<file path="src/rtl/batch_dispatcher_pkg.sv">
// Shared widths and dispatcher state encoding for the DRAM scheduler batch path.
package batch_dispatcher_pkg;

  localparam int unsigned SBR_ID_WIDTH     = 4;
  localparam int unsigned SRR_ID_WIDTH     = 4;
  localparam int unsigned REQUEST_ID_WIDTH = 5;
  localparam int unsigned BANK_GROUP_WIDTH = 2;
  localparam int unsigned BANK_WIDTH       = 2;
  localparam int unsigned ROW_WIDTH        = 8;

  typedef enum logic [2:0] {
    DISP_IDLE,
    DISP_LOAD_SBR,
    DISP_LOAD_SRR,
    DISP_LOAD_REQ,
    DISP_ISSUE,
    DISP_DONE
  } disp_state_t;

  function automatic logic is_load_state(input disp_state_t s);
    return (s == DISP_LOAD_SBR) || (s == DISP_LOAD_SRR) || (s == DISP_LOAD_REQ);
  endfunction

endpackage

</file>
<file path="src/rtl/batch_dispatcher_rd_wait.sv">
// Read-latency countdown shared by all table LOAD states; strobes capture when
// the registered read address has had RD_LAT cycles to produce data.
module dispatch_rd_wait #(
  parameter int unsigned RD_LAT = 2
) (
  input  logic clk,
  input  logic rst,
  input  logic active,
  output logic capture
);

  localparam int unsigned CW = (RD_LAT < 1) ? 1 : $clog2(RD_LAT + 1);

  logic [CW-1:0] cnt;

  // Reload on capture so back-to-back LOAD states each get a full wait.
  always_ff @(posedge clk or posedge rst) begin
    if (rst) begin
      cnt <= CW'(RD_LAT);
    end else if (!active || cnt == '0) begin
      cnt <= CW'(RD_LAT);
    end else begin
      cnt <= cnt - CW'(1);
    end
  end

  assign capture = active && (cnt == '0);

endmodule

</file>
<file path="src/rtl/batch_dispatcher.sv">
// Walks one SBR -> SRR chain -> request chain and issues each request in order.
module batch_dispatcher
  import batch_dispatcher_pkg::*;
#(
  parameter int unsigned RD_LAT = 2
) (
  input  logic                        clk,
  input  logic                        rst,
  input  logic                        start,
  input  logic [SBR_ID_WIDTH-1:0]     critical_path_sbr,
  output logic                        busy,
  output logic                        done,
  output logic [SBR_ID_WIDTH-1:0]     sbr_rd_addr,
  input  logic [SRR_ID_WIDTH-1:0]     sbr_rd_head_srr,
  input  logic [SRR_ID_WIDTH-1:0]     sbr_rd_row_count,
  input  logic [BANK_GROUP_WIDTH-1:0] sbr_rd_bank_group,
  input  logic [BANK_WIDTH-1:0]       sbr_rd_bank,
  output logic [SRR_ID_WIDTH-1:0]     srr_rd_addr,
  input  logic [REQUEST_ID_WIDTH-1:0] srr_rd_head_req,
  input  logic [REQUEST_ID_WIDTH-1:0] srr_rd_count,
  input  logic [SRR_ID_WIDTH-1:0]     srr_rd_next,
  output logic [REQUEST_ID_WIDTH-1:0] req_rd_addr,
  input  logic [ROW_WIDTH-1:0]        req_rd_row,
  input  logic [REQUEST_ID_WIDTH-1:0] req_rd_next,
  input  logic                        issue_ready,
  output logic                        issue_valid,
  output logic [REQUEST_ID_WIDTH-1:0] issue_req_id,
  output logic [BANK_GROUP_WIDTH-1:0] issue_bank_group,
  output logic [BANK_WIDTH-1:0]       issue_bank,
  output logic [ROW_WIDTH-1:0]        issue_row,
  output logic                        issue_row_first,
  output logic                        issue_last
);

  localparam logic [SRR_ID_WIDTH-1:0]     ROWS_ONE = 1;
  localparam logic [REQUEST_ID_WIDTH-1:0] REQS_ONE = 1;

  disp_state_t                 state;
  logic [SRR_ID_WIDTH-1:0]     rows_left;
  logic [REQUEST_ID_WIDTH-1:0] reqs_left;
  logic [SRR_ID_WIDTH-1:0]     srr_next;
  logic [REQUEST_ID_WIDTH-1:0] req_next;
  logic                        in_load;
  logic                        capture;

  assign in_load = is_load_state(state);

  dispatch_rd_wait #(.RD_LAT(RD_LAT)) u_rd_wait (
    .clk     (clk),
    .rst     (rst),
    .active  (in_load),
    .capture (capture)
  );

  always_ff @(posedge clk or posedge rst) begin
    if (rst) begin
      state            <= DISP_IDLE;
      rows_left        <= '0;
      reqs_left        <= '0;
      srr_next         <= '0;
      req_next         <= '0;
      busy             <= 1'b0;
      done             <= 1'b0;
      sbr_rd_addr      <= '0;
      srr_rd_addr      <= '0;
      req_rd_addr      <= '0;
      issue_valid      <= 1'b0;
      issue_req_id     <= '0;
      issue_bank_group <= '0;
      issue_bank       <= '0;
      issue_row        <= '0;
      issue_row_first  <= 1'b0;
      issue_last       <= 1'b0;
    end else begin
      done <= 1'b0;
      case (state)
        DISP_IDLE: begin
          if (start) begin
            sbr_rd_addr <= critical_path_sbr;
            busy        <= 1'b1;
            state       <= DISP_LOAD_SBR;
          end
        end
        DISP_LOAD_SBR: begin
          if (capture) begin
            issue_bank_group <= sbr_rd_bank_group;
            issue_bank       <= sbr_rd_bank;
            rows_left        <= sbr_rd_row_count;
            if (sbr_rd_row_count == '0) begin
              done  <= 1'b1;
              state <= DISP_DONE;
            end else begin
              srr_rd_addr <= sbr_rd_head_srr;
              state       <= DISP_LOAD_SRR;
            end
          end
        end
        DISP_LOAD_SRR: begin
          if (capture) begin
            reqs_left       <= srr_rd_count;
            srr_next        <= srr_rd_next;
            issue_row_first <= 1'b1;
            // An empty SRR still consumes one row of the SBR's budget.
            if (srr_rd_count == '0) begin
              if (rows_left > ROWS_ONE) begin
                rows_left   <= rows_left - ROWS_ONE;
                srr_rd_addr <= srr_rd_next;
              end else begin
                rows_left <= '0;
                done      <= 1'b1;
                state     <= DISP_DONE;
              end
            end else begin
              req_rd_addr <= srr_rd_head_req;
              state       <= DISP_LOAD_REQ;
            end
          end
        end
        DISP_LOAD_REQ: begin
          if (capture) begin
            issue_row    <= req_rd_row;
            req_next     <= req_rd_next;
            issue_req_id <= req_rd_addr;
            issue_last   <= (reqs_left == REQS_ONE) && (rows_left == ROWS_ONE);
            issue_valid  <= 1'b1;
            state        <= DISP_ISSUE;
          end
        end
        DISP_ISSUE: begin
          if (issue_ready) begin
            issue_valid <= 1'b0;
            issue_last  <= 1'b0;
            reqs_left   <= reqs_left - REQS_ONE;
            if (reqs_left > REQS_ONE) begin
              issue_row_first <= 1'b0;
              req_rd_addr     <= req_next;
              state           <= DISP_LOAD_REQ;
            end else if (rows_left > ROWS_ONE) begin
              rows_left   <= rows_left - ROWS_ONE;
              srr_rd_addr <= srr_next;
              state       <= DISP_LOAD_SRR;
            end else begin
              rows_left       <= '0;
              issue_row_first <= 1'b0;
              done            <= 1'b1;
              state           <= DISP_DONE;
            end
          end
        end
        DISP_DONE: begin
          busy  <= 1'b0;
          state <= DISP_IDLE;
        end
        default: state <= DISP_IDLE;
      endcase
    end
  end

endmodule

</file>
<file path="config.mk">
export PLATFORM = ihp-sg13g2
export DESIGN_NAME = batch_dispatcher
export DESIGN_NICKNAME = d
export VERILOG_FILES = /design/src/rtl/batch_dispatcher_pkg.sv /design/src/rtl/batch_dispatcher_rd_wait.sv /design/src/rtl/batch_dispatcher.sv
export SDC_FILE = /design/constraint.sdc
export NUM_CORES = 1
export LEC_CHECK = 0
export CAP_MARGIN = 20
export CORE_MARGIN = 25
export CORE_UTILIZATION = 64
export CTS_BUF_LIST = sg13g2_buf_8
export CTS_CLUSTER_SIZE = 6
export DETAILED_ROUTE_END_ITERATION = 7
export DONT_BUFFER_PORTS = 1
export PLACE_DENSITY = 0.84
export SYNTH_ARGS = -nofsm -noshare
export SYNTH_HDL_FRONTEND = slang
export SYNTH_SLANG_ARGS = --single-unit
</file>
<file path="constraint.sdc">
create_clock -name clk -period 3.6 [get_ports clk]
set_clock_uncertainty 0.15 [all_clocks]
set_input_delay 0.36 -clock clk [delete_from_list [all_inputs] [get_ports clk]]
set_output_delay 0.36 -clock clk [all_outputs]
set_load 0.005 [all_outputs]
</file>
## Word-level counts from Yosys, hierarchy flattened

Cells that the tools add are included.

| storage, ports and cells | value |
|---|---|
| logic and storage cells | 125 |
| output and inout port bits | 35 |
| input port bits | 47 |
| register bits after elaboration | 58 |

| cells by class | value |
|---|---|
| eq/ne operators | 21 |
| reduce and logical (&&, ||, !) cells | 26 |
| $add $sub $neg | 3 |
| mux-type cells | 55 |
| $lt $le $gt $ge | 2 |

Operator list:

| operator | number |
|---|---|
| 2-to-1 mux 4 bit | 14 |
| 2-to-1 mux 3 bit | 10 |
| 2-to-1 mux 5 bit | 6 |
| case mux 4 bit (3 select lines) | 2 |
| inequality test 2 bit (second input constant) | 10 |
| case mux 5 bit (2 select lines) | 2 |
| case mux 3 bit (5 select lines) | 1 |
| 2-to-1 mux 1 bit | 14 |
| AND reduction 6 bit | 2 |
| AND reduction 2 bit | 5 |
| AND reduction 9 bit | 1 |
| case mux 1 bit (2 select lines) | 4 |
| == test 3 x 2 -> 1 bit (second input constant) | 2 |
| == test 3 bit (second input constant) | 2 |
| inequality test 3 bit (second input constant) | 2 |
| AND reduction 3 bit | 2 |
| nonzero test 2 bit | 3 |
| == test 5 x 1 -> 1 bit (second input constant) | 1 |
| greater-than comparator 5 x 1 -> 1 bit (second input constant) | 1 |
| zero test 5 bit | 1 |
| AND reduction 5 bit | 1 |
| subtractor 5 x 1 -> 5 bit (second input constant) | 1 |
| == test 4 x 1 -> 1 bit (second input constant) | 1 |
| greater-than comparator 4 x 1 -> 1 bit (second input constant) | 1 |
| 14 further kinds | 18 |

## Longest topological paths before layout

Gate-level depths: netlist (run 1).

| logic depth | value |
|---|---|
| word-level depth | 6 |
| depth in mapped cells | 7 |
| depth with buffers taken out | 5 |

## Hierarchy

Synthesis (run 1) repeated with hierarchy kept, for this count alone.

| unflattened totals | value |
|---|---|
| cells, all modules | 257 |
| area total of the unflattened synthesis | 5,112.5 um2 |

Modules (own cells, without submodules):

| module | instances | sequential area each (um2) | area an instance (um2) | cells each |
|---|---|---|---|---|
| batch_dispatcher | 1 | 2,743.4 | 4,958.3 | 248 |
| dispatch_rd_wait | 1 | 98.0 | 154.2 | 9 |

## Worst setup path after synthesis (run 1)

OpenSTA, ideal clock, no wires.

| timing path | value |
|---|---|
| path kind | input-to-reg |
| start | input port srr_rd_count[2] |
| end | register srr_rd_addr[0] |
| library setup time | 118 ps |
| path buffers | 0 |
| stages | 5 |
| slack | 2,092 ps |
| arrival time | 1,240 ps |
| required time | 3,332 ps |
| cells stage by stage | or4_1 > nand2b_1 > a21oi_1 > nand3_1 > mux2_1 |

| between the ends | value |
|---|---|
| cells in the longest elaborated chain, start to end | 3 |

RTL lines:

| element | line | RTL |
|---|---|---|
| start: declaration | batch_dispatcher.sv:20 | `input logic [REQUEST_ID_WIDTH-1:0] srr_rd_count,` |
| zero test 5 bit | batch_dispatcher.sv:104 | `if (srr_rd_count == '0) begin` |
| inequality test 2 x 1 -> 1 bit (no line) | -- |  |
| AND reduction 9 bit (no line) | -- |  |
| end signal: assignment | batch_dispatcher.sv:93 | `srr_rd_addr <= sbr_rd_head_srr;` |
| end signal: assignment | batch_dispatcher.sv:107 | `srr_rd_addr <= srr_rd_next;` |
| end signal: assignment | batch_dispatcher.sv:140 | `srr_rd_addr <= srr_next;` |
| end: declaration | batch_dispatcher.sv:18 | `output logic [SRR_ID_WIDTH-1:0] srr_rd_addr,` |

No other way between the ends.
A chain may end at the register's enable or synchronous reset.

## Final worst setup path (run 1)

| timing path | value |
|---|---|
| start | register state[1] |
| end | register srr_rd_addr[2] |

| between the ends | value |
|---|---|
| cells in the longest elaborated chain, start to end | 6 |
| elaborated cells between the ends (all ways) | 18 |
| those cells by class | eq/ne (12); mux (1); reduce/logical (5) |

RTL lines:

| element | line | RTL |
|---|---|---|
| start: declaration | batch_dispatcher.sv:38 | `disp_state_t state;` |
| start signal: assignment | batch_dispatcher.sv:57 | `state <= DISP_IDLE;` |
| start signal: assignment | batch_dispatcher.sv:81 | `state <= DISP_LOAD_SBR;` |
| start signal: assignment | batch_dispatcher.sv:91 | `state <= DISP_DONE;` |
| == test 3 x 1 -> 1 bit / == test 3 x 2 -> 1 bit (equally long branches) | batch_dispatcher_pkg.sv:21, batch_dispatcher.sv:76 |  |
| logical OR 1 bit (2 in a row) | batch_dispatcher_pkg.sv:21 | `return (s == DISP_LOAD_SBR) \|\| (s == DISP_LOAD_SRR) \|\| (s == DISP_LOAD_REQ);` |
| logical AND 1 bit | batch_dispatcher_rd_wait.sv:27 | `assign capture = active && (cnt == '0);` |
| inequality test 2 bit (no line) | -- |  |
| AND reduction 9 bit (no line) | -- |  |

Several ways; a longest one is shown, not always the timed one.

==> summary.txt, run 1 <==
Worst setup path
  – R2r setup slk: about 1700 ps
  – Critical Path RT: between 3000 and 4000 ps
  – Crit start category: flop
  – Instance count on the critical path: 6
  – CP delay by family, top: simple AND/OR/NAND/NOR gates
  – WP buf/inv: 1
  – Slowest CP cell: nand3_1
  – R2R Path End: srr_rd_addr[2]$_DFFE_PP0P_
  – CP arrival: roughly 1900 ps
  – Worst reg2reg path startpoint: state[1]$_DFFE_PP0P_
  – Setup crit end kind: flop
  – Reg2Reg Depth: 6
  – Worst path most repeated cell: nand3_1
  – Cell chain of the critical path: buf_1 -> nor2_1 -> nand3_1 -> o21ai_1 -> nand3_1 -> mux2_1
  – Critical Path Max Stage Delay: between 300 and 400 ps
  – Setup CP Type: reg -> reg
  – Crit path max fanout: 8

Floorplanning
  – I/O Pins: 82
  – Initial Util: 0.668
  – Die Y: about 140 um
  – CORE AREA: 7760 um^2
  – FP Rows: 23
  – Die X: around 140 um
  – Tap Count: 0
  – Die area: ~20000 um^2

Clocking
  – Worst-path clk slew: roughly 30 ps
  – Worst-Skew Late Latency: approximately 220 ps
  – Post_cts resized: 0
  – Clk buf depth: 2
  – CTS Hold Buffers Added: 0
  – Total CTS buffers: 17
  – CTS tree: done
  – Clock Sinks: 58
  – Root Driver: buf_8
  – H-tree depth: 4
  – Post-CTS setup buffer count: 0

STA
  – Hold Vio Cnt, Final: 0
  – Max-slew headroom: 0.767
  – RSZ-0062 raised after global routing: no
  – Slack of the critical path: 1650 ps
  – Final setup violation count: 0
  – Achievable Freq: about 0.51 GHz
  – Min Tclk post-route: 1950 ps
  – Fin crit share: 0.541
  – Setup_tns: 0 ps
  – Pins over their fanout limit: 1
  – Worst-Margin Slew: 584 ps
  – Slew Viols, Final: 0

Yosys
  – Count leader, synth: dfrbpq_1
  – Synth warn: 1
  – Most frequent cells after synthesis: dfrbpq_1, mux2_1, o21ai_1
  – Post-Syn Area: between 5000 and 6000 um^2
  – Share of the synthesized area in the top cell type: 0.548
  – Syn_nets: around 310
  – Yosys top cell by area: dfrbpq_1
  – Syn_area_per_cell: slightly below 20 um^2
  – Synth Instances: ~270
  – Post-synthesis register bit count: 58
  – Synth cell types: 29
  – Register area share after synthesis: 0.548
  – Synth Flop Type: dfrbpq_1
  – Synth top area cells: dfrbpq_1, mux2_1, o21ai_1, nand2_1, nor3_1

Route
  – Pre-antenna DRT Iters: 4
  – Initial drt markers: between 150 and 200
  – Drt wl/cell: around 35 um
  – Total vias in the final route: 2127
  – Final ANT Viol Nets: 0
  – Via/cell ratio: slightly above 7
  – Routed wire length: between 10 and 15 mm
  – DRC errors left: 0

Global route
  – Grt total ovfl: 0
  – Number of global-route vias before repair: roughly 2100
  – Global Route Usage Sum: 0.0741
  – Number of antenna violations at the first check in global routing: 0
  – Largest net degree at the start of global routing: 17
  – First-pass GRT wire length: around 15 mm

Placement
  – IO buf count: 0
  – Detailed Place HPWL: between 8 and 9 mm
  – Placer Congestion: 0.532
  – Worst slack, placed: between 1500 and 2000 ps

Power and ir drop
  – Max IR drop VDD: approximately 3.6 mV
  – PD cells: roughly 470 nW/um^2
  – Leak pwr: 0.175 uW

Hold path
  – Hold Crit Depth: 1
  – Hold Startpoint: sbr_rd_bank[0]
  – Worst min-delay path class: in -> reg
  – Worst Hold End: issue_bank[0]$_DFFE_PP0P_

Outcome
  – Outcome: complete, but fails checks
  – Failing checks: fanout limit

Final layout
  – Layout Area Growth over Synthesis: 9.00%
  – Nets: between 300 and 400
  – Share of layout cells above drive strength 1: 0.0683
  – Finished Core Util: 0.728
  – ANT cells: 0

Flow run
  – Max Cap Viol: 0
==> layout by cell type, fill, tap and decap left out <==
| master | netlist | routed |
|---|---|---|
| mux2_1 | 47 | 47 |
| a21o_1 | 5 | 5 |
| nand3b_1 | 4 | 4 |
| nor2b_2 | 1 | 1 |
| a221oi_1 | 4 | 4 |
| nor3_1 | 11 | 11 |
| nand2_1 | 14 | 14 |
| a22oi_1 | 8 | 8 |
| and4_1 | 1 | 1 |
| buf_1 | 10 | 17 |
| and2_1 | 3 | 3 |
| or3_1 | 1 | 1 |
| nor4_1 | 9 | 9 |
| nand2b_1 | 10 | 10 |
| nor3_2 | 1 | 1 |
| xor2_1 | 1 | 1 |
| nand4_1 | 1 | 1 |
| nor2b_1 | 6 | 6 |
| or4_1 | 3 | 3 |
| nand3_1 | 8 | 8 |
| nor2_1 | 10 | 10 |
| and3_2 | 1 | 1 |
| or2_1 | 3 | 3 |
| dfrbpq_1 | 58 | 58 |
| a21oi_1 | 10 | 10 |
| inv_1 | 11 | 17 |
| buf_8 | 0 | 17 |
| xnor2_1 | 1 | 1 |
| o21ai_1 | 21 | 21 |
==> state kept, by name, indices dropped and copies added (netlist names), 2 cells and up <==
| register | cells |
|---|---|
| issue_row | 8 |
| issue_req_id | 5 |
| req_next | 5 |
| req_rd_addr | 5 |
| reqs_left | 5 |
| rows_left | 4 |
| sbr_rd_addr | 4 |
| srr_next | 4 |
| srr_rd_addr | 4 |
| state | 3 |
| issue_bank | 2 |
| issue_bank_group | 2 |
| u_rd_wait.cnt | 2 |
==> worst reg2reg max path, stage by stage, from the launching register on <==
cell	delay (ps)
dfrbpq_1	230
buf_1	160
nor2_1	160
nand3_1	380
o21ai_1	240
nand3_1	320
mux2_1	190
==> how the worst max path moves through the flow <==
stage	from	end	slack (ps)
2_1_floorplan	rst	busy$_DFFE_PP0P_	1870
3_3_place_gp	state[2]$_DFFE_PP0P_	srr_rd_addr[3]$_DFFE_PP0P_	1710
3_5_place_dp	state[1]$_DFFE_PP0P_	srr_rd_addr[3]$_DFFE_PP0P_	1670
4_1_cts	state[1]$_DFFE_PP0P_	srr_rd_addr[2]$_DFFE_PP0P_	1650
5_1_grt	state[1]$_DFFE_PP0P_	srr_rd_addr[2]$_DFFE_PP0P_	1490
6_report	state[1]$_DFFE_PP0P_	srr_rd_addr[2]$_DFFE_PP0P_	1650
==> cells by family after synthesis <==
group	count (synthesis)	share of synthesized area
compound gates	48	0.0945
flops	58	0.548
simple gates	87	0.158
mux	47	0.165
buf+inv	23	0.0291
xor+xnor	2	0.00560
==> through the flow <==
step                hold WS [ps]  total power, uW  instances  cell area (um^2)
floorplan                    118             1960        265              5180
global placement             133             2110        270              5210
detailed placement           137             2140        270              5210
CTS                          103             2680        293              5650
global route                90.1             2800        293              5650
finish                       115             2670        293              5650
==> layout make-up <==
cell class,instances,area (um^2)
flip-flops and latches,58,2840
fillers,309,2110
multi-input cells,184,2190
clock inverters,6,32.7
clock buffers,17,401
repair buffers,17,123
inverters,11,59.9
==> report_power, final <==
part / switching (uW) / internal [uW] / total, uW
Combinational: 334 / 345 / 679
Clock: 186 / 347 / 533
Sequential: 159 / 1300 / 1450
Total: 678 / 1990 / 2670
==> per-layer routing <==
layer   GRT usage  routed length [um]  up-vias  part of all wire
Metal1          -                   -     1062                 -
Metal2      0.187                5280      986              0.51
Metal3      0.115                4570       77              0.44
Metal4    0.00331                 396        2             0.039
Metal5          0                  22        -            0.0021
No activity file was read; power rests on OpenSTA's default activity.
==> inputs of run 2 (changes only) <==
--- a/config.mk
+++ b/config.mk
@@ -7,12 +7,12 @@
 export LEC_CHECK = 0
 export CAP_MARGIN = 20
 export CORE_MARGIN = 25
-export CORE_UTILIZATION = 64
+export CORE_UTILIZATION = 63
 export CTS_BUF_LIST = sg13g2_buf_8
 export CTS_CLUSTER_SIZE = 6
 export DETAILED_ROUTE_END_ITERATION = 7
 export DONT_BUFFER_PORTS = 1
-export PLACE_DENSITY = 0.84
+export PLACE_DENSITY = 0.83
 export SYNTH_ARGS = -nofsm -noshare
 export SYNTH_HDL_FRONTEND = slang
 export SYNTH_SLANG_ARGS = --single-unit
==> constraint.sdc (replaced) <==
create_clock -name clk -period 2 [get_ports clk]
set_clock_uncertainty 0.15 [all_clocks]
set_input_delay 0.2 -clock clk [delete_from_list [all_inputs] [get_ports clk]]
set_output_delay 0.2 -clock clk [all_outputs]
set_load 0.005 [all_outputs]
==> run 2 against run 1 <==
Effect of this change: sequential share of layout area shrank 4.7 points; via count rose by 7.3%; combinational power rose by 91%; worst hold slack worse by 91 ps; sequential cell count unchanged; largest cell class unchanged; the flow still finishes with violations (fanout limit); critical path depth increased by 1.
==> summary.txt, run 2 (same netlist as run 1, synthesis figures left out) <==
Floorplanning
  – Die Y: 141 um
  – I/O Pins: 82
  – Die area: 19800 um^2
  – Initial Util: 0.660
  – FP Rows: 23
  – Tap Count: 0
  – Die X: 141 um
  – CORE AREA: between 7000 and 8000 um^2

Global route
  – First-pass GRT wire length: about 17 mm
  – Number of antenna violations at the first check in global routing: 0
  – Grt total ovfl: 0
  – Largest net degree at the start of global routing: 17
  – Number of global-route vias before repair: roughly 2400
  – Global Route Usage Sum: 0.0798

Placement
  – Dpl cells: ~280
  – IO buf count: 0
  – Detailed Place HPWL: a little over 8 mm
  – Placer Congestion: between 0.5 and 0.6

Route
  – Pre-antenna DRT Iters: 4
  – Initial drt markers: between 100 and 150
  – Final ANT Viol Nets: 0
  – Routed wire length: between 10 and 15 mm
  – DRC errors left: 0
  – Metal2 WL: between 5 and 6 mm
  – Metal3 routed WL: between 4 and 5 mm
  – Via/cell ratio: ~6.9
  – Max layer used: Metal5
  – Total vias in the final route: ~2300
  – Metal4 wire len: roughly 370 um
  – Drt wl/cell: about 33 um

Worst setup path
  – Crit start category: flop
  – Setup crit end kind: flop
  – R2R Path End: srr_rd_addr[0]$_DFFE_PP0P_
  – Setup CP Type: reg -> reg
  – Reg2Reg Depth: 7
  – Critical Path RT: about 2000 ps
  – Worst reg2reg path startpoint: state[1]$_DFFE_PP0P_
  – R2r setup slk: 240 ps
  – Crit path max fanout: 6
  – CP arrival: between 1500 and 2000 ps

Final layout
  – ANT cells: 0
  – Top reg by flops: issue_row
  – Share of layout cells above drive strength 1: 0.0691
  – Max reg flops: 8
  – Layout Area Growth over Synthesis: 20.3%
  – Most frequent cells in the layout: dfrbpq_1, mux2_1, dlygate4sd3_1
  – Final Instance Count excl. Fillers: 333
  – Commonest non-fill, non-tap cell in the layout: dfrbpq_1
  – Fillcell total: about 290
  – Nets: 376

Hold path
  – Hold Startpoint: sbr_rd_row_count[2]
  – Worst min-delay path class: in -> reg
  – Worst Hold End: rows_left[2]$_DFFE_PP0P_
  – Hold Crit Depth: 3

STA
  – Fin crit share: 0.882
  – Setup_tns: 0 ps
  – RSZ-0062 raised after global routing: no
  – Min Tclk post-route: ~1800 ps
  – Pins over their fanout limit: 1
  – Final setup violation count: 0
  – Achievable Freq: between 0.5 and 0.6 GHz
  – Worst-Margin Slew: approximately 450 ps
  – Slew Viols, Final: 0
  – Max-slew headroom: 0.820
  – Hold Vio Cnt, Final: 0

Clocking
  – Total CTS buffers: 17
  – H-tree depth: 4
  – Clk buf depth: 2
  – CTS tree: done
  – Worst-path clk slew: 30 ps
  – Post_cts resized: 0
  – Root Driver: buf_8
  – Worst-Skew Late Latency: between 200 and 250 ps
  – Clock Sinks: a little under 60

Power and ir drop
  – Max IR drop VDD: 4.93 mV
  – Leak pwr: ~0.15 uW
  – PD cells: roughly 780 nW/um^2

Outcome
  – Outcome: complete, but fails checks
  – Failing checks: fanout limit

Flow run
  – Max Cap Viol: 0
-- run 2: changes by cell type in the layout (fill, tap and decap cells not counted), sizes merged --
cell	delta
buf	+8
dlygate4sd3	+32
-- run 2: through the flow --
step / hold slack, ps / setup WS, ps / instance area (um^2) / utilization / total power (uW)
final: 24.5 / 236 / 6230 / 0.795 / 4890
after global routing: 16.8 / 142 / 6230 / 0.795 / 5140
after CTS: 15.1 / 283 / 6230 / 0.795 / 4890
after detailed placement: 141 / 299 / 5280 / 0.673 / 3870
after global placement: 135 / 397 / 5280 / 0.673 / 3830
after floorplan: 118 / 425 / 5180 / - / 3530
-- run 2: worst max path at each step --
| stage | cells after the start | startpoint | slack [ps] | to |
|---|---|---|---|---|
| CTS | 7 | state[1]$_DFFE_PP0P_ | 280 | srr_rd_addr[0]$_DFFE_PP0P_ |
| floorplan | 1 | rst | 430 | busy$_DFFE_PP0P_ |
| finish | 7 | state[1]$_DFFE_PP0P_ | 240 | srr_rd_addr[0]$_DFFE_PP0P_ |
| global placement | 7 | state[1]$_DFFE_PP0P_ | 400 | srr_rd_addr[2]$_DFFE_PP0P_ |
| global route | 7 | state[1]$_DFFE_PP0P_ | 140 | srr_rd_addr[0]$_DFFE_PP0P_ |
| detailed placement | 7 | state[1]$_DFFE_PP0P_ | 300 | srr_rd_addr[0]$_DFFE_PP0P_ |
-- run 2: cell type report --
type	count	area, um^2	area share
Clock inverter	6	32.7	0.00524
Timing Repair Buffer	57	709	0.114
Inverter	11	59.9	0.00960
Clock buffer	17	401	0.0643
Multi-Input combinational cell	184	2190	0.351
Sequential cell	58	2840	0.456
-- run 2: critical path, stage by stage, from the launching register on --
cell and delay (ps):
dfrbpq_1 210, buf_1 150, buf_1 160, nand2b_1 170, nor3_1 90, a21oi_1 220
nand3_1 300, mux2_1 200
-- run 2: repair_timing --
action	4_1_cts	5_1_grt
setup buffers	0	0
hold endpoints to repair	33	0
hold buffers	32	0
-- run 2: per-layer routing --
layer	vias to the layer above	global-route usage
Metal3	66	0.126
Metal5	-	0
Metal4	2	0
Metal1	1138	-
Metal2	1076	0.202
-- run 2: where the power goes --
part / total, uW / switching [uW] / internal, uW
sequential: 2620 / 292 / 2330
clock: 961 / 336 / 625
combinational: 1300 / 630 / 671
total: 4890 / 1260 / 3630
==> inputs of run 3 (changes only) <==
--- a/config.mk
+++ b/config.mk
@@ -5,6 +5,7 @@
 export SDC_FILE = /design/constraint.sdc
 export NUM_CORES = 1
 export LEC_CHECK = 0
+export ABC_AREA = 1
 export CAP_MARGIN = 20
 export CORE_MARGIN = 25
 export CORE_UTILIZATION = 63
@@ -13,6 +14,8 @@
 export DETAILED_ROUTE_END_ITERATION = 7
 export DONT_BUFFER_PORTS = 1
 export PLACE_DENSITY = 0.83
+export REMOVE_ABC_BUFFERS = 1
+export SETUP_SLACK_MARGIN = 0.05
 export SYNTH_ARGS = -nofsm -noshare
 export SYNTH_HDL_FRONTEND = slang
 export SYNTH_SLANG_ARGS = --single-unit
==> run 3 against run 2 <==
Effect of this change: the run still ends with fanout limit unresolved; final cell count grew 12%; die area is 1.6% higher; first-iteration DRC count increased by 31%; wire length shrank 2.6%; register-to-register slack improved by 200 ps; critical path depth is the same; sequential cell count unchanged; worst setup slack better by 200 ps; largest cell class unchanged; largest power group unchanged.
==> summary.txt, run 3 <==
Outcome
  – Outcome: complete, but fails checks
  – Failing checks: fanout limit

Worst setup path
  – Setup CP Type: reg -> reg
  – Reg2Reg Depth: 7
  – Crit path max fanout: 8
  – WP buf/inv: 2
  – Critical Path Max Stage Delay: roughly 280 ps
  – Worst path most repeated cell: nand2_2
  – CP arrival: 1500 ps
  – Setup crit end kind: flop
  – End of the critical path: req_rd_addr[3]$_DFFE_PP0P_
  – Worst reg2reg path startpoint: state[1]$_DFFE_PP0P_
  – CP delay by family, top: simple AND/OR/NAND/NOR gates
  – Slowest CP cell: dfrbpq_1
  – Crit start category: flop
  – R2r setup slk: 430 ps
  – Instance count on the critical path: 7
  – Critical Path RT: just under 2000 ps
  – Crit path from: state[1]$_DFFE_PP0P_
  – R2R Path End: req_rd_addr[3]$_DFFE_PP0P_
  – Cell chain of the critical path: inv_4 -> nor3_2 -> nand2_2 -> nand2_2 -> nand3b_1 -> buf_1 -> o21ai_1

Yosys
  – Register area share after synthesis: 0.535
  – Synth cell types: 28
  – Syn_area_per_cell: about 17 um^2
  – Synth Flop Type: dfrbpq_1
  – Yosys top cell by area: dfrbpq_1
  – Share of the synthesized area in the top cell type: 0.535
  – Synth Instances: 311
  – Post-Syn Area: 5310 um^2
  – Post-synthesis register bit count: a little under 60
  – Count leader, synth: nand2_1
  – Synth warn: 1
  – Most frequent cells after synthesis: nand2_1, dfrbpq_1, o21ai_1
  – Synth top area cells: dfrbpq_1, mux2_1, nand2_1, o21ai_1, nor2_1

Route
  – DRC errors left: 0
  – Total vias in the final route: roughly 2300
  – Initial drt markers: between 150 and 200
  – Routed wire length: ~11 mm
  – Drt wl/cell: 29.2 um
  – Via/cell ratio: roughly 6
  – Pre-antenna DRT Iters: 4
  – Final ANT Viol Nets: 0

Global route
  – Global Route Usage Sum: 0.0772
  – First-pass GRT wire length: about 17 mm
  – Number of antenna violations at the first check in global routing: 0
  – Number of global-route vias before repair: between 2000 and 2500
  – Grt total ovfl: 0
  – Largest net degree at the start of global routing: 17

Final layout
  – Commonest non-fill, non-tap cell in the layout: nand2_1
  – Max reg flops: 8
  – ANT cells: 0
  – Layout Area Growth over Synthesis: 15.6%
  – Final Instance Count excl. Fillers: 372
  – Top reg by flops: issue_row
  – Fillcell total: 340
  – Finished Core Util: 0.775
  – Share of layout cells above drive strength 1: 0.108
  – Nets: slightly above 400
  – Most frequent cells in the layout: nand2_1, dfrbpq_1, o21ai_1

Floorplanning
  – Die X: ~140 um
  – Initial Util: 0.670
  – CORE AREA: around 7900 um^2
  – Die area: 20100 um^2
  – Tap Count: 0
  – I/O Pins: 82
  – Die Y: approximately 140 um
  – FP Rows: 23

STA
  – Achievable Freq: between 0.6 and 0.7 GHz
  – Max-slew headroom: 0.890
  – Worst-Margin Slew: between 200 and 300 ps
  – Final setup violation count: 0
  – Hold Vio Cnt, Final: 0
  – Fin crit share: 0.784
  – Setup_tns: 0 ps
  – Min Tclk post-route: ~1600 ps
  – RSZ-0062 raised after global routing: no
  – Slew Viols, Final: 0
  – Pins over their fanout limit: 1

Placement
  – Placer Congestion: approximately 0.53
  – IO buf count: 0
  – Dpl cells: between 300 and 400
  – Detailed Place HPWL: about 8.3 mm

Clocking
  – Clock Sinks: 58
  – Clk buf depth: 2
  – CTS tree: done
  – Total CTS buffers: 17
  – Post-CTS setup buffer count: 0
  – Worst-Skew Late Latency: between 200 and 250 ps
  – Post_cts resized: 0
  – Worst-path clk slew: ~30 ps
  – H-tree depth: 4
  – Root Driver: buf_8

Hold path
  – Worst min-delay path class: in -> reg

Flow run
  – Max Cap Viol: 0

Power and ir drop
  – PD cells: between 700 and 800 nW/um^2
  – Leak pwr: approximately 0.16 uW
  – Max IR drop VDD: 7.22 mV
-- run 3: cell types whose count changed after synthesis, sizes merged, moves of 9 or more --
cell and change:
nand2 +59, mux2 -21, nor2 +19, o21ai +18, inv +17, nand3 +9
nor4 -9
-- run 3: how the worst min path moves through the flow --
stage,from,end,slack (ps),depth (start not counted)
2_1_floorplan,u_rd_wait.cnt[0]$_DFF_PP0_,u_rd_wait.cnt[0]$_DFF_PP0_,110,1
3_3_place_gp,u_rd_wait.cnt[0]$_DFF_PP0_,u_rd_wait.cnt[0]$_DFF_PP0_,130,1
3_5_place_dp,srr_next[0]$_DFFE_PP0P_,srr_next[0]$_DFFE_PP0P_,140,2
4_1_cts,sbr_rd_row_count[3],rows_left[3]$_DFFE_PP0P_,1,4
5_1_grt,srr_rd_count[0],reqs_left[0]$_DFFE_PP0P_,10,2
6_report,sbr_rd_row_count[3],rows_left[3]$_DFFE_PP0P_,10,4
-- run 3: tightest hold or removal path, cell delays in order --
cell and delay, ps:
nand2_1 30, o21ai_1 40, nand2_1 40, o21ai_1 40
-- run 3: what timing repair did --
item / in CTS / in global routing
setup endpoints to repair: 0 / 0
hold buffers: 27 / 0
endpoints found under the hold margin: 27 / 0
-- run 3: power by group --
part | internal [uW] | total, uW | switching [uW]
Clock | 625 | 953 | 328
Sequential | 2340 | 2650 | 311
Combinational | 510 | 1190 | 680
-- run 3: layout make-up --
cell class                 instances  area (um^2)  share of cell area
timing repair buffer              48          595              0.0969
sequential                        58         2840               0.462
inverter                          28          165              0.0269
multi-input combinational        215         2110               0.343
clock buffer                      17          401              0.0653
clock inverter                     6         32.7             0.00532
-- run 3: through the flow --
step                      power [uW]  hold WS, ps  area (um^2)  setup slack, ps
after floorplan                 3450          106         5110              425
after global placement          3750          126         5270              518
after detailed placement        3820          138         5270              481
after CTS                       4810         1.37         6140              461
after global routing            5080         12.0         6140              265
final                           4800         13.0         6140              433
-- run 3: cell families (layout without fill, tap and decap cells) --
family / Yosys count / after routing / share of synthesized area
compound gates: 50 / 50 / 0.0877
xor+xnor: 2 / 2 / 0.00546
buf+inv: 38 / 99 / 0.0686
flops: 58 / 58 / 0.535
mux: 26 / 26 / 0.0888
simple gates: 137 / 137 / 0.215
-- run 3: per-layer routing --
layer | global-route usage | vias to the layer above | routed length, um
Metal5 | 0 | - | 0
Metal4 | 0.00139 | 0 | 326
Metal3 | 0.110 | 59 | 4480
Metal2 | 0.209 | 1042 | 6050
Metal1 | - | 1185 | -
